File: src/rtl/sr_flag_pkg.sv
// Shared types and constants for the SR flag arbiter: op and FSM encodings, error-counter width.
package sr_flag_pkg;

    typedef enum logic [1:0] {
        OP_HOLD = 2'b00,
        OP_CLR  = 2'b01,
        OP_SET  = 2'b10,
        OP_ILL  = 2'b11
    } op_e;

    typedef enum logic {
        ST_IDLE  = 1'b0,
        ST_GRANT = 1'b1
    } state_e;

    localparam int unsigned ERRCNT_W = 8;

    function automatic logic [ERRCNT_W-1:0] sat_inc(input logic [ERRCNT_W-1:0] v);
        return (v == '1) ? v : v + 1'b1;
    endfunction

endpackage

File: src/rtl/sr_flag_arbiter_if.sv
// Request/grant bus of the SR flag arbiter. err_cnt exists only with SR_FLAG_ARB_ERRCNT_EN.
interface sr_flag_arbiter_if
    import sr_flag_pkg::*;
#(
    parameter int unsigned NREQ  = 4,
    parameter int unsigned NFLAG = 8
);
    localparam int unsigned IW = $clog2(NFLAG);

    logic                  clr_all;
    logic [NREQ-1:0]       req_valid;
    logic [2*NREQ-1:0]     req_op;
    logic [IW*NREQ-1:0]    req_idx;
    logic [NREQ-1:0]       grant;
    logic [NFLAG-1:0]      flags;
    logic                  err;
    logic                  busy;
`ifdef SR_FLAG_ARB_ERRCNT_EN
    logic [ERRCNT_W-1:0]   err_cnt;

    modport master (
        output clr_all, req_valid, req_op, req_idx,
        input  grant, flags, err, busy, err_cnt
    );
    modport slave (
        input  clr_all, req_valid, req_op, req_idx,
        output grant, flags, err, busy, err_cnt
    );
`else
    modport master (
        output clr_all, req_valid, req_op, req_idx,
        input  grant, flags, err, busy
    );
    modport slave (
        input  clr_all, req_valid, req_op, req_idx,
        output grant, flags, err, busy
    );
`endif

endinterface

File: src/rtl/rr_arbiter.sv
// Combinational round-robin pick: first valid requester at or after ptr_i, wrapping around.
module rr_arbiter #(
    parameter  int unsigned NREQ = 4,
    localparam int unsigned PW   = $clog2(NREQ)
) (
    input  logic [NREQ-1:0] valid_i,
    input  logic [PW-1:0]   ptr_i,
    output logic [NREQ-1:0] winner_o,
    output logic [PW-1:0]   idx_o,
    output logic            any_o
);

    always_comb begin : p_sel
        int unsigned j;
        j        = 0;
        winner_o = '0;
        idx_o    = '0;
        any_o    = 1'b0;
        for (int unsigned off = 0; off < NREQ; off++) begin
            j = int'(ptr_i) + off;
            if (j >= NREQ) j = j - NREQ;
            if (!any_o && valid_i[j[PW-1:0]]) begin
                any_o              = 1'b1;
                winner_o[j[PW-1:0]] = 1'b1;
                idx_o              = j[PW-1:0];
            end
        end
    end

endmodule

File: src/rtl/sr_flag_arbiter.sv
// Round-robin arbitrated set/reset flag bank with a two-state IDLE/GRANT handshake.
// Optional saturating illegal-op counter enabled by SR_FLAG_ARB_ERRCNT_EN.
module sr_flag_arbiter
    import sr_flag_pkg::*;
#(
    parameter int unsigned NREQ  = 4,
    parameter int unsigned NFLAG = 8
) (
    input logic                clk,
    input logic                rst,
    sr_flag_arbiter_if.slave   bus
);

    localparam int unsigned IW = $clog2(NFLAG);
    localparam int unsigned PW = $clog2(NREQ);

    state_e            state_q, state_d;
    logic [PW-1:0]     ptr_q, ptr_d;
    logic [NFLAG-1:0]  flags_q, flags_d;
    logic [NREQ-1:0]   grant_q, grant_d;
    logic              err_q, err_d;
    logic              rdy_q;

    logic [NREQ-1:0]   win_oh;
    logic [PW-1:0]     win_idx;
    logic              win_any;
    op_e               win_op;
    logic [IW-1:0]     win_tgt;
    logic              start;

    rr_arbiter #(
        .NREQ (NREQ)
    ) u_rr (
        .valid_i  (bus.req_valid),
        .ptr_i    (ptr_q),
        .winner_o (win_oh),
        .idx_o    (win_idx),
        .any_o    (win_any)
    );

    always_comb begin
        win_op  = op_e'(bus.req_op[2*int'(win_idx) +: 2]);
        win_tgt = bus.req_idx[IW*int'(win_idx) +: IW];
    end

    // rdy_q holds off arbitration for the first edge after reset release.
    assign start = (state_q == ST_IDLE) && rdy_q && !bus.clr_all && win_any;

    always_ff @(posedge clk or negedge rst) begin
        if (!rst) state_q <= ST_IDLE;
        else      state_q <= state_d;
    end

    always_comb begin
        state_d = state_q;
        unique case (state_q)
            ST_IDLE:  state_d = start ? ST_GRANT : ST_IDLE;
            ST_GRANT: state_d = ST_IDLE;
            default:  state_d = ST_IDLE;
        endcase
    end

    always_comb begin
        flags_d = flags_q;
        grant_d = '0;
        err_d   = 1'b0;
        ptr_d   = ptr_q;
        if (start) begin
            grant_d = win_oh;
            ptr_d   = (win_idx == PW'(NREQ - 1)) ? '0 : win_idx + 1'b1;
            case (win_op)
                OP_CLR:  flags_d[win_tgt] = 1'b0;
                OP_SET:  flags_d[win_tgt] = 1'b1;
                OP_ILL:  err_d = 1'b1;
                default: ;
            endcase
        end
        // Clear wins over any op landing on the same edge.
        if (bus.clr_all) flags_d = '0;
    end

    always_ff @(posedge clk or negedge rst) begin
        if (!rst) begin
            ptr_q   <= '0;
            flags_q <= '0;
            grant_q <= '0;
            err_q   <= 1'b0;
            rdy_q   <= 1'b0;
        end else begin
            ptr_q   <= ptr_d;
            flags_q <= flags_d;
            grant_q <= grant_d;
            err_q   <= err_d;
            rdy_q   <= 1'b1;
        end
    end

    assign bus.grant = grant_q;
    assign bus.flags = flags_q;
    assign bus.err   = err_q;
    assign bus.busy  = (state_q == ST_GRANT);

`ifdef SR_FLAG_ARB_ERRCNT_EN
    logic [ERRCNT_W-1:0] errcnt_q;

    always_ff @(posedge clk or negedge rst) begin
        if (!rst)       errcnt_q <= '0;
        else if (err_d) errcnt_q <= sat_inc(errcnt_q);
    end

    assign bus.err_cnt = errcnt_q;
`endif

endmodule

File: src/flat_wrapper.sv
// flat-port wrapper written by rule: the top's interface ports become plain ports
module sr_flag_arbiter_flat import sr_flag_pkg::*;
#(
    parameter int unsigned NREQ  = 4,
    parameter int unsigned NFLAG = 8
)
  (clk, rst, bus_clr_all, bus_req_valid, bus_req_op, bus_req_idx, bus_grant, bus_flags, bus_err, bus_busy);
  sr_flag_arbiter_if #(.NREQ(NREQ), .NFLAG(NFLAG)) bus_i ();
  input logic clk;
  input logic rst;
  input wire logic [$bits(bus_i.clr_all)-1:0] bus_clr_all;
  input wire logic [$bits(bus_i.req_valid)-1:0] bus_req_valid;
  input wire logic [$bits(bus_i.req_op)-1:0] bus_req_op;
  input wire logic [$bits(bus_i.req_idx)-1:0] bus_req_idx;
  output wire logic [$bits(bus_i.grant)-1:0] bus_grant;
  output wire logic [$bits(bus_i.flags)-1:0] bus_flags;
  output wire logic [$bits(bus_i.err)-1:0] bus_err;
  output wire logic [$bits(bus_i.busy)-1:0] bus_busy;
  assign bus_i.clr_all = bus_clr_all;
  assign bus_i.req_valid = bus_req_valid;
  assign bus_i.req_op = bus_req_op;
  assign bus_i.req_idx = bus_req_idx;
  assign bus_grant = bus_i.grant;
  assign bus_flags = bus_i.flags;
  assign bus_err = bus_i.err;
  assign bus_busy = bus_i.busy;
  sr_flag_arbiter #(.NREQ(NREQ), .NFLAG(NFLAG)) u_core (.clk(clk), .rst(rst), .bus(bus_i));
endmodule
File: config.mk
export PLATFORM = asap7
export DESIGN_NAME = sr_flag_arbiter_flat
export DESIGN_NICKNAME = d
export VERILOG_FILES = /design/src/rtl/sr_flag_pkg.sv /design/src/rtl/sr_flag_arbiter_if.sv /design/src/rtl/rr_arbiter.sv /design/src/rtl/sr_flag_arbiter.sv /design/src/flat_wrapper.sv
export SDC_FILE = /design/constraint.sdc
export NUM_CORES = 1
export LEC_CHECK = 0
export ABC_AREA = 1
export ABC_CLOCK_PERIOD_IN_PS = 820
export BUFFER_PORTS_ARGS = -buffer_cell BUFx2_ASAP7_75t_R
export CORE_ASPECT_RATIO = 1.4
export CORE_MARGIN = 1
export CORE_UTILIZATION = 25
export CORNER = WC
export DETAILED_ROUTE_END_ITERATION = 10
export GPL_TIMING_DRIVEN = 0
export PLACE_DENSITY_LB_ADDON = 0.3
export SLEW_MARGIN = 20
export SYNTH_ARGS = -nofsm -noshare
export SYNTH_HDL_FRONTEND = slang
export SYNTH_SLANG_ARGS = --single-unit
export TNS_END_PERCENT = 1
File: constraint.sdc
# times in ps, capacitances in fF
create_clock -name clk -period 820 [get_ports clk]
set_input_delay 41 -clock clk [delete_from_list [all_inputs] [get_ports clk]]
set_output_delay 41 -clock clk [all_outputs]
set_load 2 [all_outputs]
==> results of run 1 <==
==> flip-flops by register name, summed over array words and instances (netlist names) <==
register          cells
u_core.bus.err        1
u_core.bus.grant      4
u_core.bus.flags      8
u_core.rdy_q          1
u_core.bus.busy       1
u_core.ptr_q          2
==> worst min path at each step <==
stage / from / end / slack (ps) / cells past startpoint
global placement: rst / u_core.bus.flags[7] / 63 / 1
floorplan: rst / u_core.bus.busy / 13 / 0
CTS: rst / u_core.bus.flags[7] / 1 / 2
finish: rst / u_core.bus.flags[0] / -1 / 2
detailed placement: rst / u_core.bus.flags[7] / 65 / 1
global route: rst / u_core.bus.flags[6] / 2 / 2
==> through the flow <==
stage          hold slack, ps  utilization  setup slack [ps]  std cells  instance area (µm²)
2_1_floorplan           12.75            -             177.5        271                30.46
3_3_place_gp            63.05       0.3100             122.7        405                36.11
3_5_place_dp            64.61       0.3100             117.8        405                36.11
4_1_cts                 1.464       0.3150             113.3        410                36.70
5_1_grt                 1.862       0.3150             83.14        410                36.70
6_report               -1.124       0.3150             121.7        410                36.70
==> layout make-up <==
cell class	count	area (µm²)	area share
tie	18	0.7873	0.02145
clock buffer	4	0.5103	0.01391
inverter	44	2.114	0.05761
buffer	7	1.079	0.02940
tap	94	2.741	0.07469
multi-input combinational	185	20.03	0.5459
timing repair buffer	41	2.989	0.08145
sequential	17	6.444	0.1756
==> Yosys cell counts (all sizes together) <==
master      n
AND2        9
AND3        3
AO21        1
AO221       1
AOI21      29
AOI22       1
BUF         7
DFFASRHQN  17
INV        44
NAND2      55
NAND3       9
NOR2       44
NOR3        1
OA21        1
OAI21      28
OR3         1
TIEHI       1
XNOR2       1
XOR2        1
==> routing by layer <==
metal | up-vias | share of wire | GRT usage
M7 | - | 0 | 0
M6 | 0 | 0 | 0
M5 | 0 | 0.053 | 0.02124
M4 | 19 | 0.064 | 0.01053
M3 | 67 | 0.48 | 0.08818
M2 | 1083 | 0.40 | 0.09750
M1 | 891 | - | -
==> layout by cell type (no fill, tap or decap), types with 2 or more instances in the layout <==
| cell type | instances |
|---|---|
| NAND2x1 | 41 |
| BUFx2 | 41 |
| NOR2x1 | 40 |
| INVx1 | 39 |
| AOI21x1 | 29 |
| OAI21x1 | 28 |
| TIEHIx1 | 18 |
| DFFASRHQNx1 | 17 |
| NAND2x2 | 14 |
| NAND3x1 | 9 |
| AND2x2 | 7 |
| NOR2x2 | 4 |
| AND3x1 | 3 |
| BUFx4 | 3 |
| BUFx3 | 2 |
| BUFx12f | 2 |
| AND2x4 | 2 |
| INVx2 | 2 |
| INVx3 | 2 |
| BUFx4f | 2 |
==> cell families (layout without fill, tap and decap cells) <==
family          count (synthesis)  count (layout)
compound gates                 61              61
xor+xnor                        2               2
buf+inv                        51              96
flops                          17              17
other cells                     1              18
simple gates                  122             122
==> worst max-delay path: stages (launching register included) <==
cell	delay [ps]
DFFASRHQNx1	106
BUFx12f	44
BUFx12f	35
NAND2x2	21
NAND2x2	16
NAND2x2	25
OAI21x1	30
NAND2x2	50
OAI21x1	41
BUFx6f	45
AND2x4	32
OAI21x1	24
NAND2x2	30
INVx3	18
NAND2x2	14
AOI21x1	68
NAND2x1	31
NAND2x1	26
==> timing repair <==
item,CTS,global route
hold endpoints to repair,17,0
setup buffers,0,0
hold buffers,1,0
==> metrics.md, run 1 <==
| Metric | Value |
|---|---|
| XOR/XNOR Fraction of Synth Area | 0.01129 |
| H-tree Lvls | 1 |
| Crit share post-route | 0.8515 |
| Max FO, Critical Path | 10 |
| Area grow syn2layout | 23.50% |
| Pre-Repair DR Iteration Count | 2 |
| R2R setup slack | 122 ps |
| Area share of the largest cell type after synthesis | 0.2169 |
| Core area | 116.5 µm² |
| Vias in the first global route | 2095 |
| Sequential share of the synthesized area | 0.2169 |
| First-pass GRT wire length | around 970 µm |
| Max-Slew Margin vs Limit | 0.5651 |
| Vias | 2060 |
| Final net count | 344 |
| Most area-consuming cells after synthesis | DFFASRHQNx1, NAND2x1, NOR2x1 |
| Flop and latch count out of synthesis | 17 |
| Capture point of the worst path | u_core.bus.flags[0] |
| Cell Area, Synth | 29.71 µm² |
| Worst skew pair latency | around 73 ps |
| Die area | 167.1 µm² |
| Total CTS buffers | 3 |
| Fillers | 619 |
| Reg2reg path depth | 17 |
| Fin. max-slew vios | 0 |
| Post-synthesis compound-gate area fraction | 0.2399 |
| Arr. time, crit path | 743 ps |
| Unique cell type count in the Yosys netlist | 28 |
| M2 WL | 225 µm |
| CP Launch Type | flop |
| Final ANT Viol Nets | 0 |
| DIE WIDTH | 11.21 µm |
| Clock buffer depth | 2 |
| Max_cap viols | 0 |
| Final GP Congestion | 0.5108 |
| Mapped Avg Cell Area | roughly 0.12 µm² |
| Worst Tran Pin Value | 139.2 ps |
| RSZ-0062 raised after global routing | false |
| Endpoints failing hold | 3 |
| CTS tree | built |
| WL/cell | about 1.4 µm |
| DP HPWL | slightly below 500 µm |
| Crit path launch | u_core.ptr_q[0] |
| # DRC | 0 |
| Via density | 5.024 |
| Worst R2R Start | u_core.ptr_q[0] |
| Failing checks | negative hold slack |
| Max frequency | 1432 MHz |
| Critical path type | reg2reg |
| Largest net degree at the start of global routing | 18 |
| CP endpoint kind | flop |
| Die H | 14.90 µm |
| Outcome | finished with violations |
| R2r endpoint | u_core.bus.flags[0] |
| GRT Total Usage | 0.04465 |
| Cells after Synth | 254 |
| Simple-gate share of the synthesized area | 0.4230 |
| Number of I/O port buffers | 40 |
| Fin crit period | ~700 ps |
| Initial DRC count | 17 |
| Diode count | 0 |
| Worst min path class | in2async |
| Final setup violation count | 0 |
| Fraction of layout cells with a size suffix above 1 | 0.2722 |
| I/O Pins | 41 |
| M3 wire len | 270 µm |
| Synth warn | 1 |
| M4 wire len | 36 µm |
| Rows | 47 |
| CTS Root Cell | BUFx4 |
| Critical Path RT | 864 ps |
| Initial Utilization | 0.2551 |
| Clk_skew | 3.402 ps |
| Yosys top cell by area | DFFASRHQNx1 |
| Clk sinks | 17 |
| Clock transition at the registers of the reported paths | 31 ps |
| Adder-cell share of the synthesized area | 0 |
| Main combinational cell family by area after synthesis | simple AND/OR/NAND/NOR gates |
| Setup TNS | 0 ps |
| Hold Slack | -1.124 ps |
| Gr ovfl total | 0 |
| CTS-repair resized insts | 0 |
| Total routed wirelength | 562 µm |
Power of run 1 is left out: the tool's default activity adds up to more than one toggle a clock period on the data nets, which glitch-free logic cannot reach.
==> run 2, diff against run 1 <==
--- a/config.mk
+++ b/config.mk
@@ -15,8 +15,10 @@
 export DETAILED_ROUTE_END_ITERATION = 10
 export GPL_TIMING_DRIVEN = 0
 export PLACE_DENSITY_LB_ADDON = 0.3
-export SLEW_MARGIN = 20
+export SLEW_MARGIN = 15
 export SYNTH_ARGS = -nofsm -noshare
 export SYNTH_HDL_FRONTEND = slang
+export SYNTH_HIERARCHICAL = 1
+export SYNTH_MINIMUM_KEEP_SIZE = 0
 export SYNTH_SLANG_ARGS = --single-unit
 export TNS_END_PERCENT = 1
==> metrics.md, run 2 <==
| Metric | Value |
|---|---|
| Outcome | completed |
| Final GP Congestion | 0.5129 |
| CTS Root Cell | BUFx4 |
| Total routed wirelength | 540 µm |
| Asr flop ratio synth | 1.000 |
| Clock buffer depth | 2 |
| Critical Path RT | 864 ps |
| M3 Use GR | 0.1008 |
| Setup TNS | 0 ps |
| Crit share post-route | 0.8994 |
| Final ANT Viol Nets | 0 |
| Die H | roughly 15 µm |
| Diode count | 0 |
| Unique cell type count in the Yosys netlist | 23 |
| Max reg flops | 8 |
| Slowest cell on crit path | DFFASRHQNx1 |
| M4 global-route usage | 0.009177 |
| Arr. time, crit path | roughly 780 ps |
| Initial Utilization | 0.2560 |
| Commonest non-fill, non-tap cells in the layout | BUFx2, NOR2x1, NAND2x1 |
| Core area | 111.3 µm² |
| Vias | 1984 |
| Clk_skew | between 2 and 2.5 ps |
| Number of I/O port buffers | 40 |
| Total CTS buffers | 3 |
| Worst min path class | in2async |
| First-pass GRT wire length | 918 µm |
| Max FO, Critical Path | 10 |
| DIE WIDTH | 11.02 µm |
| Cell class contributing the biggest share of worst-path delay | simple AND/OR/NAND/NOR gates |
| Area share of the largest cell type after synthesis | 0.2261 |
| Final setup violation count | 0 |
| Endpoints failing hold | 0 |
| Max_cap viols | 0 |
| GRT Total Usage | 0.04347 |
| Die area | 161.3 µm² |
| Crit-path cells | INVx1 > BUFx6f > BUFx6f > NAND2x1 > OAI21x1 > NOR2x1 > AOI21x1 > NOR3x1 > AOI21x1 > INVx2 > BUFx12f > NOR2x2 > NOR2x2 > NOR2x2 > NAND2x2 > AOI21x1 > NAND2x1 > NAND2x1 |
| Critical path type | reg2reg |
| Clock transition at the registers of the reported paths | 29 ps |
| Top-count cell post-synth | NOR2x1 |
| Initial DRC count | 33 |
| Post-CTS Setup Bufs | 0 |
| Synth warn | 34 |
| Worst skew pair latency | 72 ps |
| Max frequency | 1356 MHz |
| Worst Tran Pin Value | between 150 and 200 ps |
| RSZ-0062 raised after global routing | false |
| I/O Pins | 41 |
| Max stage delay on crit path | a little over 100 ps |
| Gr ovfl total | 0 |
| Fraction of layout cells with a size suffix above 1 | 0.2774 |
| Synth Flop Type | DFFASRHQNx1 |
| Largest net degree at the start of global routing | 18 |
| Area grow syn2layout | 23.84% |
| Vias in the first global route | 2057 |
| Pre-Repair DR Iteration Count | 3 |
| GR Layer Usage M2 | 0.08300 |
| Cell Area, Synth | 28.50 µm² |
| Fin. max-slew vios | 0 |
| Clk sinks | 17 |
| WL/cell | 1.406 µm |
| Mapped Avg Cell Area | roughly 0.12 µm² |
| H-tree Lvls | 1 |
| Via density | approximately 5.2 |
| # DRC | 0 |
| CP Launch Type | flop |
| CP endpoint kind | flop |
| Max-Slew Margin vs Limit | 0.4839 |
| Fin crit period | 737.5 ps |
| Flop and latch count out of synthesis | 17 |
| WP buf/inv | 5 |
| Synth top cells by count | NOR2x1, NAND2x1, INVx1, OAI21x1, NAND3x1 |
| Most area-consuming cells after synthesis | DFFASRHQNx1, NAND3x1, NOR2x1 |
| DP HPWL | around 460 µm |
| Final net count | 320 |
| CTS tree | built |
| CTS-repair resized insts | 0 |
| Rows | 46 |
| Cells after Synth | 230 |
| Sequential share of the synthesized area | 0.2261 |
| Leading cell type in the layout, fill and taps excluded | BUFx2 |
| Gr busiest metal | M3 |
| Yosys top cell by area | DFFASRHQNx1 |
[run 2: changes by cell type in the layout (fill, tap and decap cells not counted), moves of 3 or more]
cell and delta:
NOR2x2 +6, AOI21x1 -13, OAI22x1 +5, NAND3x1 +15, INVx1 -14, OAI21x1 -3, NAND2x1 -7, NAND2x2 -12
BUFx6f +3
[run 2: logic make-up after synthesis]
kind of cell / Yosys count / synth area share
and+or+nand+nor: 123 / 0.4660
AOI/OAI and AO/OA: 49 / 0.2026
buffers and inverters: 37 / 0.08696
DFF: 17 / 0.2261
xor gates and xnor gates: 3 / 0.01688
other: 1 / 0.001535
[run 2: area by class of cell]
type	count	area, µm²
multi-input combinational	175	19.54
timing repair buffer	41	2.989
clock buffer	4	0.3791
tie	18	0.7873
fill	589	76.03
tap	92	2.683
buffer	7	1.035
inverter	30	1.443
sequential	17	6.444
[run 2: worst paths after layout]
kind                                startpoint             endpoint  slack [ps]  cells after the start
min                                        rst  u_core/bus.flags[7]         0.9                      2
max reg2reg                    u_core/ptr_q[0]  u_core/bus.flags[5]          82                     18
min in group clk                 bus_req_op[4]       u_core/bus.err          32                      4
min reg2reg                u_core/bus.flags[7]  u_core/bus.flags[7]         107                      3
max                            u_core/ptr_q[0]  u_core/bus.flags[5]          82                     18
max in group asynchronous                  rst      u_core/ptr_q[0]         788                      2
[run 2: timing repair]
item                                   4_1_cts  5_1_grt
endpoints found under the hold margin       17        0
setup endpoints to repair                    0        0
hold buffers                                 1        0
[run 2: layer usage]
metal  vias to the layer above  wire [µm]
M2                        1059        186
M1                         839          -
M4                          28         27
M6                           0          0
M3                          58        301
M5                           0         25
M7                           -          0
[run 2: through the flow]
step	std cells	setup slack, ps	area [µm²]	hold slack, ps	util
global route	384	33.22	35.30	2.588	0.3171
CTS	384	74.93	35.30	1.467	0.3171
detailed placement	379	77.53	34.85	64.17	0.3130
finish	384	82.48	35.30	0.9141	0.3171
global placement	379	81.15	34.85	64.65	0.3130
floorplan	247	142.1	29.25	12.75	-
Power of run 2 is left out for the same reason.
==> run 3, diff against run 2 <==
--- a/config.mk
+++ b/config.mk
@@ -8,9 +8,11 @@
 export ABC_AREA = 1
 export ABC_CLOCK_PERIOD_IN_PS = 820
 export BUFFER_PORTS_ARGS = -buffer_cell BUFx2_ASAP7_75t_R
+export CELL_PAD_IN_SITES_DETAIL_PLACEMENT = 1
+export CELL_PAD_IN_SITES_GLOBAL_PLACEMENT = 2
 export CORE_ASPECT_RATIO = 1.4
 export CORE_MARGIN = 1
-export CORE_UTILIZATION = 25
+export CORE_UTILIZATION = 36
 export CORNER = WC
 export DETAILED_ROUTE_END_ITERATION = 10
 export GPL_TIMING_DRIVEN = 0
@@ -18,7 +20,5 @@
 export SLEW_MARGIN = 15
 export SYNTH_ARGS = -nofsm -noshare
 export SYNTH_HDL_FRONTEND = slang
-export SYNTH_HIERARCHICAL = 1
-export SYNTH_MINIMUM_KEEP_SIZE = 0
 export SYNTH_SLANG_ARGS = --single-unit
 export TNS_END_PERCENT = 1
==> metrics.md, run 3 (synthesis gave the netlist of run 1 again) <==
| Metric | Value |
|---|---|
| Outcome | completed |
| Fin crit period | 703.0 ps |
| Total routed wirelength | 558 µm |
| CTS tree | built |
| CP endpoint kind | flop |
| Max FO, Critical Path | 10 |
| Diode count | 0 |
| Most used cell, CP | NAND2x2 |
| Max stage delay on crit path | 114 ps |
| Capture point of the worst path | u_core.bus.flags[7] |
| Gr ovfl total | 0 |
| M3 wire len | 307 µm |
| Worst min path class | in2async |
| Fin. max-slew vios | 0 |
| Vias | 2093 |
| Final GP Congestion | around 0.52 |
| Fraction of layout cells with a size suffix above 1 | 0.2722 |
| Total CTS buffers | 3 |
| Rows | 39 |
| Crit share post-route | 0.8573 |
| R2r endpoint | u_core.bus.flags[7] |
| Pre-CTS setup slack | between 100 and 150 ps |
| Critical Path RT | 860 ps |
| Worst skew pair latency | 65 ps |
| Crit path launch | u_core.ptr_q[0] |
| Area grow syn2layout | 21.64% |
| M4 wire len | roughly 29 µm |
| CTS-repair resized insts | 0 |
| DP HPWL | between 400 and 500 µm |
| Worst Tran Pin Value | between 100 and 150 ps |
| Clock transition at the registers of the reported paths | about 48 ps |
| Core area | 80.18 µm² |
| # DRC | 0 |
| Leading cell type in the layout, fill and taps excluded | BUFx2 |
| Max-Slew Margin vs Limit | 0.5405 |
| Largest net degree at the start of global routing | 18 |
| H-tree Lvls | 1 |
| Top layer in use | M5 |
| Worst R2R Start | u_core.ptr_q[0] |
| Via density | 5.312 |
| Final ANT Viol Nets | 0 |
| Reg2reg path depth | 16 |
| Max frequency | 1422 MHz |
| R2R setup slack | 117 ps |
| Max_cap viols | 0 |
| RSZ-0062 raised after global routing | false |
| Slowest cell on crit path | DFFASRHQNx1 |
| M2 WL | 199 µm |
| CTS Root Cell | BUFx2 |
| WL/cell | between 1 and 1.5 µm |
| Critical path type | reg2reg |
| Cts hold-fix bufs | 1 |
| CP Launch Type | flop |
| Die area | 123.4 µm² |
| Clock buffer depth | 2 |
| PnR worst setup slack | 117.0 ps |
| Clk sinks | 17 |
| Endpoints failing hold | 0 |
| First-pass GRT wire length | 999 µm |
| Final net count | 344 |
| Pre-Repair DR Iteration Count | 2 |
| Clk_skew | 3.882 ps |
| I/O Pins | a little over 40 |
| Die H | approximately 13 µm |
| Max reg flops | 8 |
| Arr. time, crit path | 743 ps |
| GRT Total Usage | 0.06241 |
| Initial Utilization | 0.3706 |
| Number of I/O port buffers | 40 |
| Vias in the first global route | 2274 |
| Post-CTS Setup Bufs | 0 |
| Initial DRC count | 11 |
| Setup TNS | 0 ps |
| DIE WIDTH | 9.678 µm |
| Final setup violation count | 0 |
| Commonest non-fill, non-tap cells in the layout | BUFx2, NAND2x1, NOR2x1 |
| Crit-path cells | BUFx12f > NOR2x1 > OAI21x1 > NAND2x2 > NOR2x2 > NAND2x2 > OAI21x1 > BUFx6f > AND2x4 > OAI21x1 > NAND2x2 > INVx3 > NAND2x2 > AOI21x1 > NAND2x1 > NAND2x1 |
-- run 3: worst min path at each step --
stage / slack, ps / depth (start not counted) / to / startpoint
after floorplan: 13 / 0 / u_core.bus.busy / rst
final: 0.4 / 2 / u_core.bus.flags[6] / rst
after global placement: 63 / 1 / u_core.bus.flags[7] / rst
after detailed placement: 63 / 1 / u_core.bus.flags[7] / rst
after CTS: 2 / 2 / u_core.bus.flags[7] / rst
after global routing: 3 / 2 / u_core.bus.flags[7] / rst
-- run 3: worst max-delay path: cells and delay by family (launching register included) --
kind	cells	cell delay, ps
buf+inv	3	109
simple gates	9	274
compound gates	4	173
flops	1	114
-- run 3: metal layers --
layer	vias to the layer above	track usage
M1	891	-
M2	1121	0.1254
M3	59	0.1422
M4	22	0.01163
M5	0	0.02048
M6	0	0
M7	-	0
-- run 3: per-stage QoR --
step / instance area (µm²) / utilization / std cells / hold slack, ps
global placement: 35.65 / 0.4446 / 389 / 62.79
global route: 36.14 / 0.4508 / 394 / 2.596
finish: 36.14 / 0.4508 / 394 / 0.4112
detailed placement: 35.65 / 0.4446 / 389 / 63.30
CTS: 36.14 / 0.4508 / 394 / 1.737
floorplan: 30.46 / - / 271 / 12.75
-- run 3: cell type report --
| type | count | area, µm² |
|---|---|---|
| fillers | 597 | 44.03 |
| multi-input cells | 185 | 20.03 |
| flip-flops and latches | 17 | 6.444 |
| repair buffers | 41 | 2.989 |
| well taps | 78 | 2.274 |
| inverters | 44 | 2.114 |
| plain buffers | 7 | 1.079 |
| tie cells | 18 | 0.7873 |
| clock buffers | 4 | 0.4228 |
Power of run 3 is left out for the same reason.
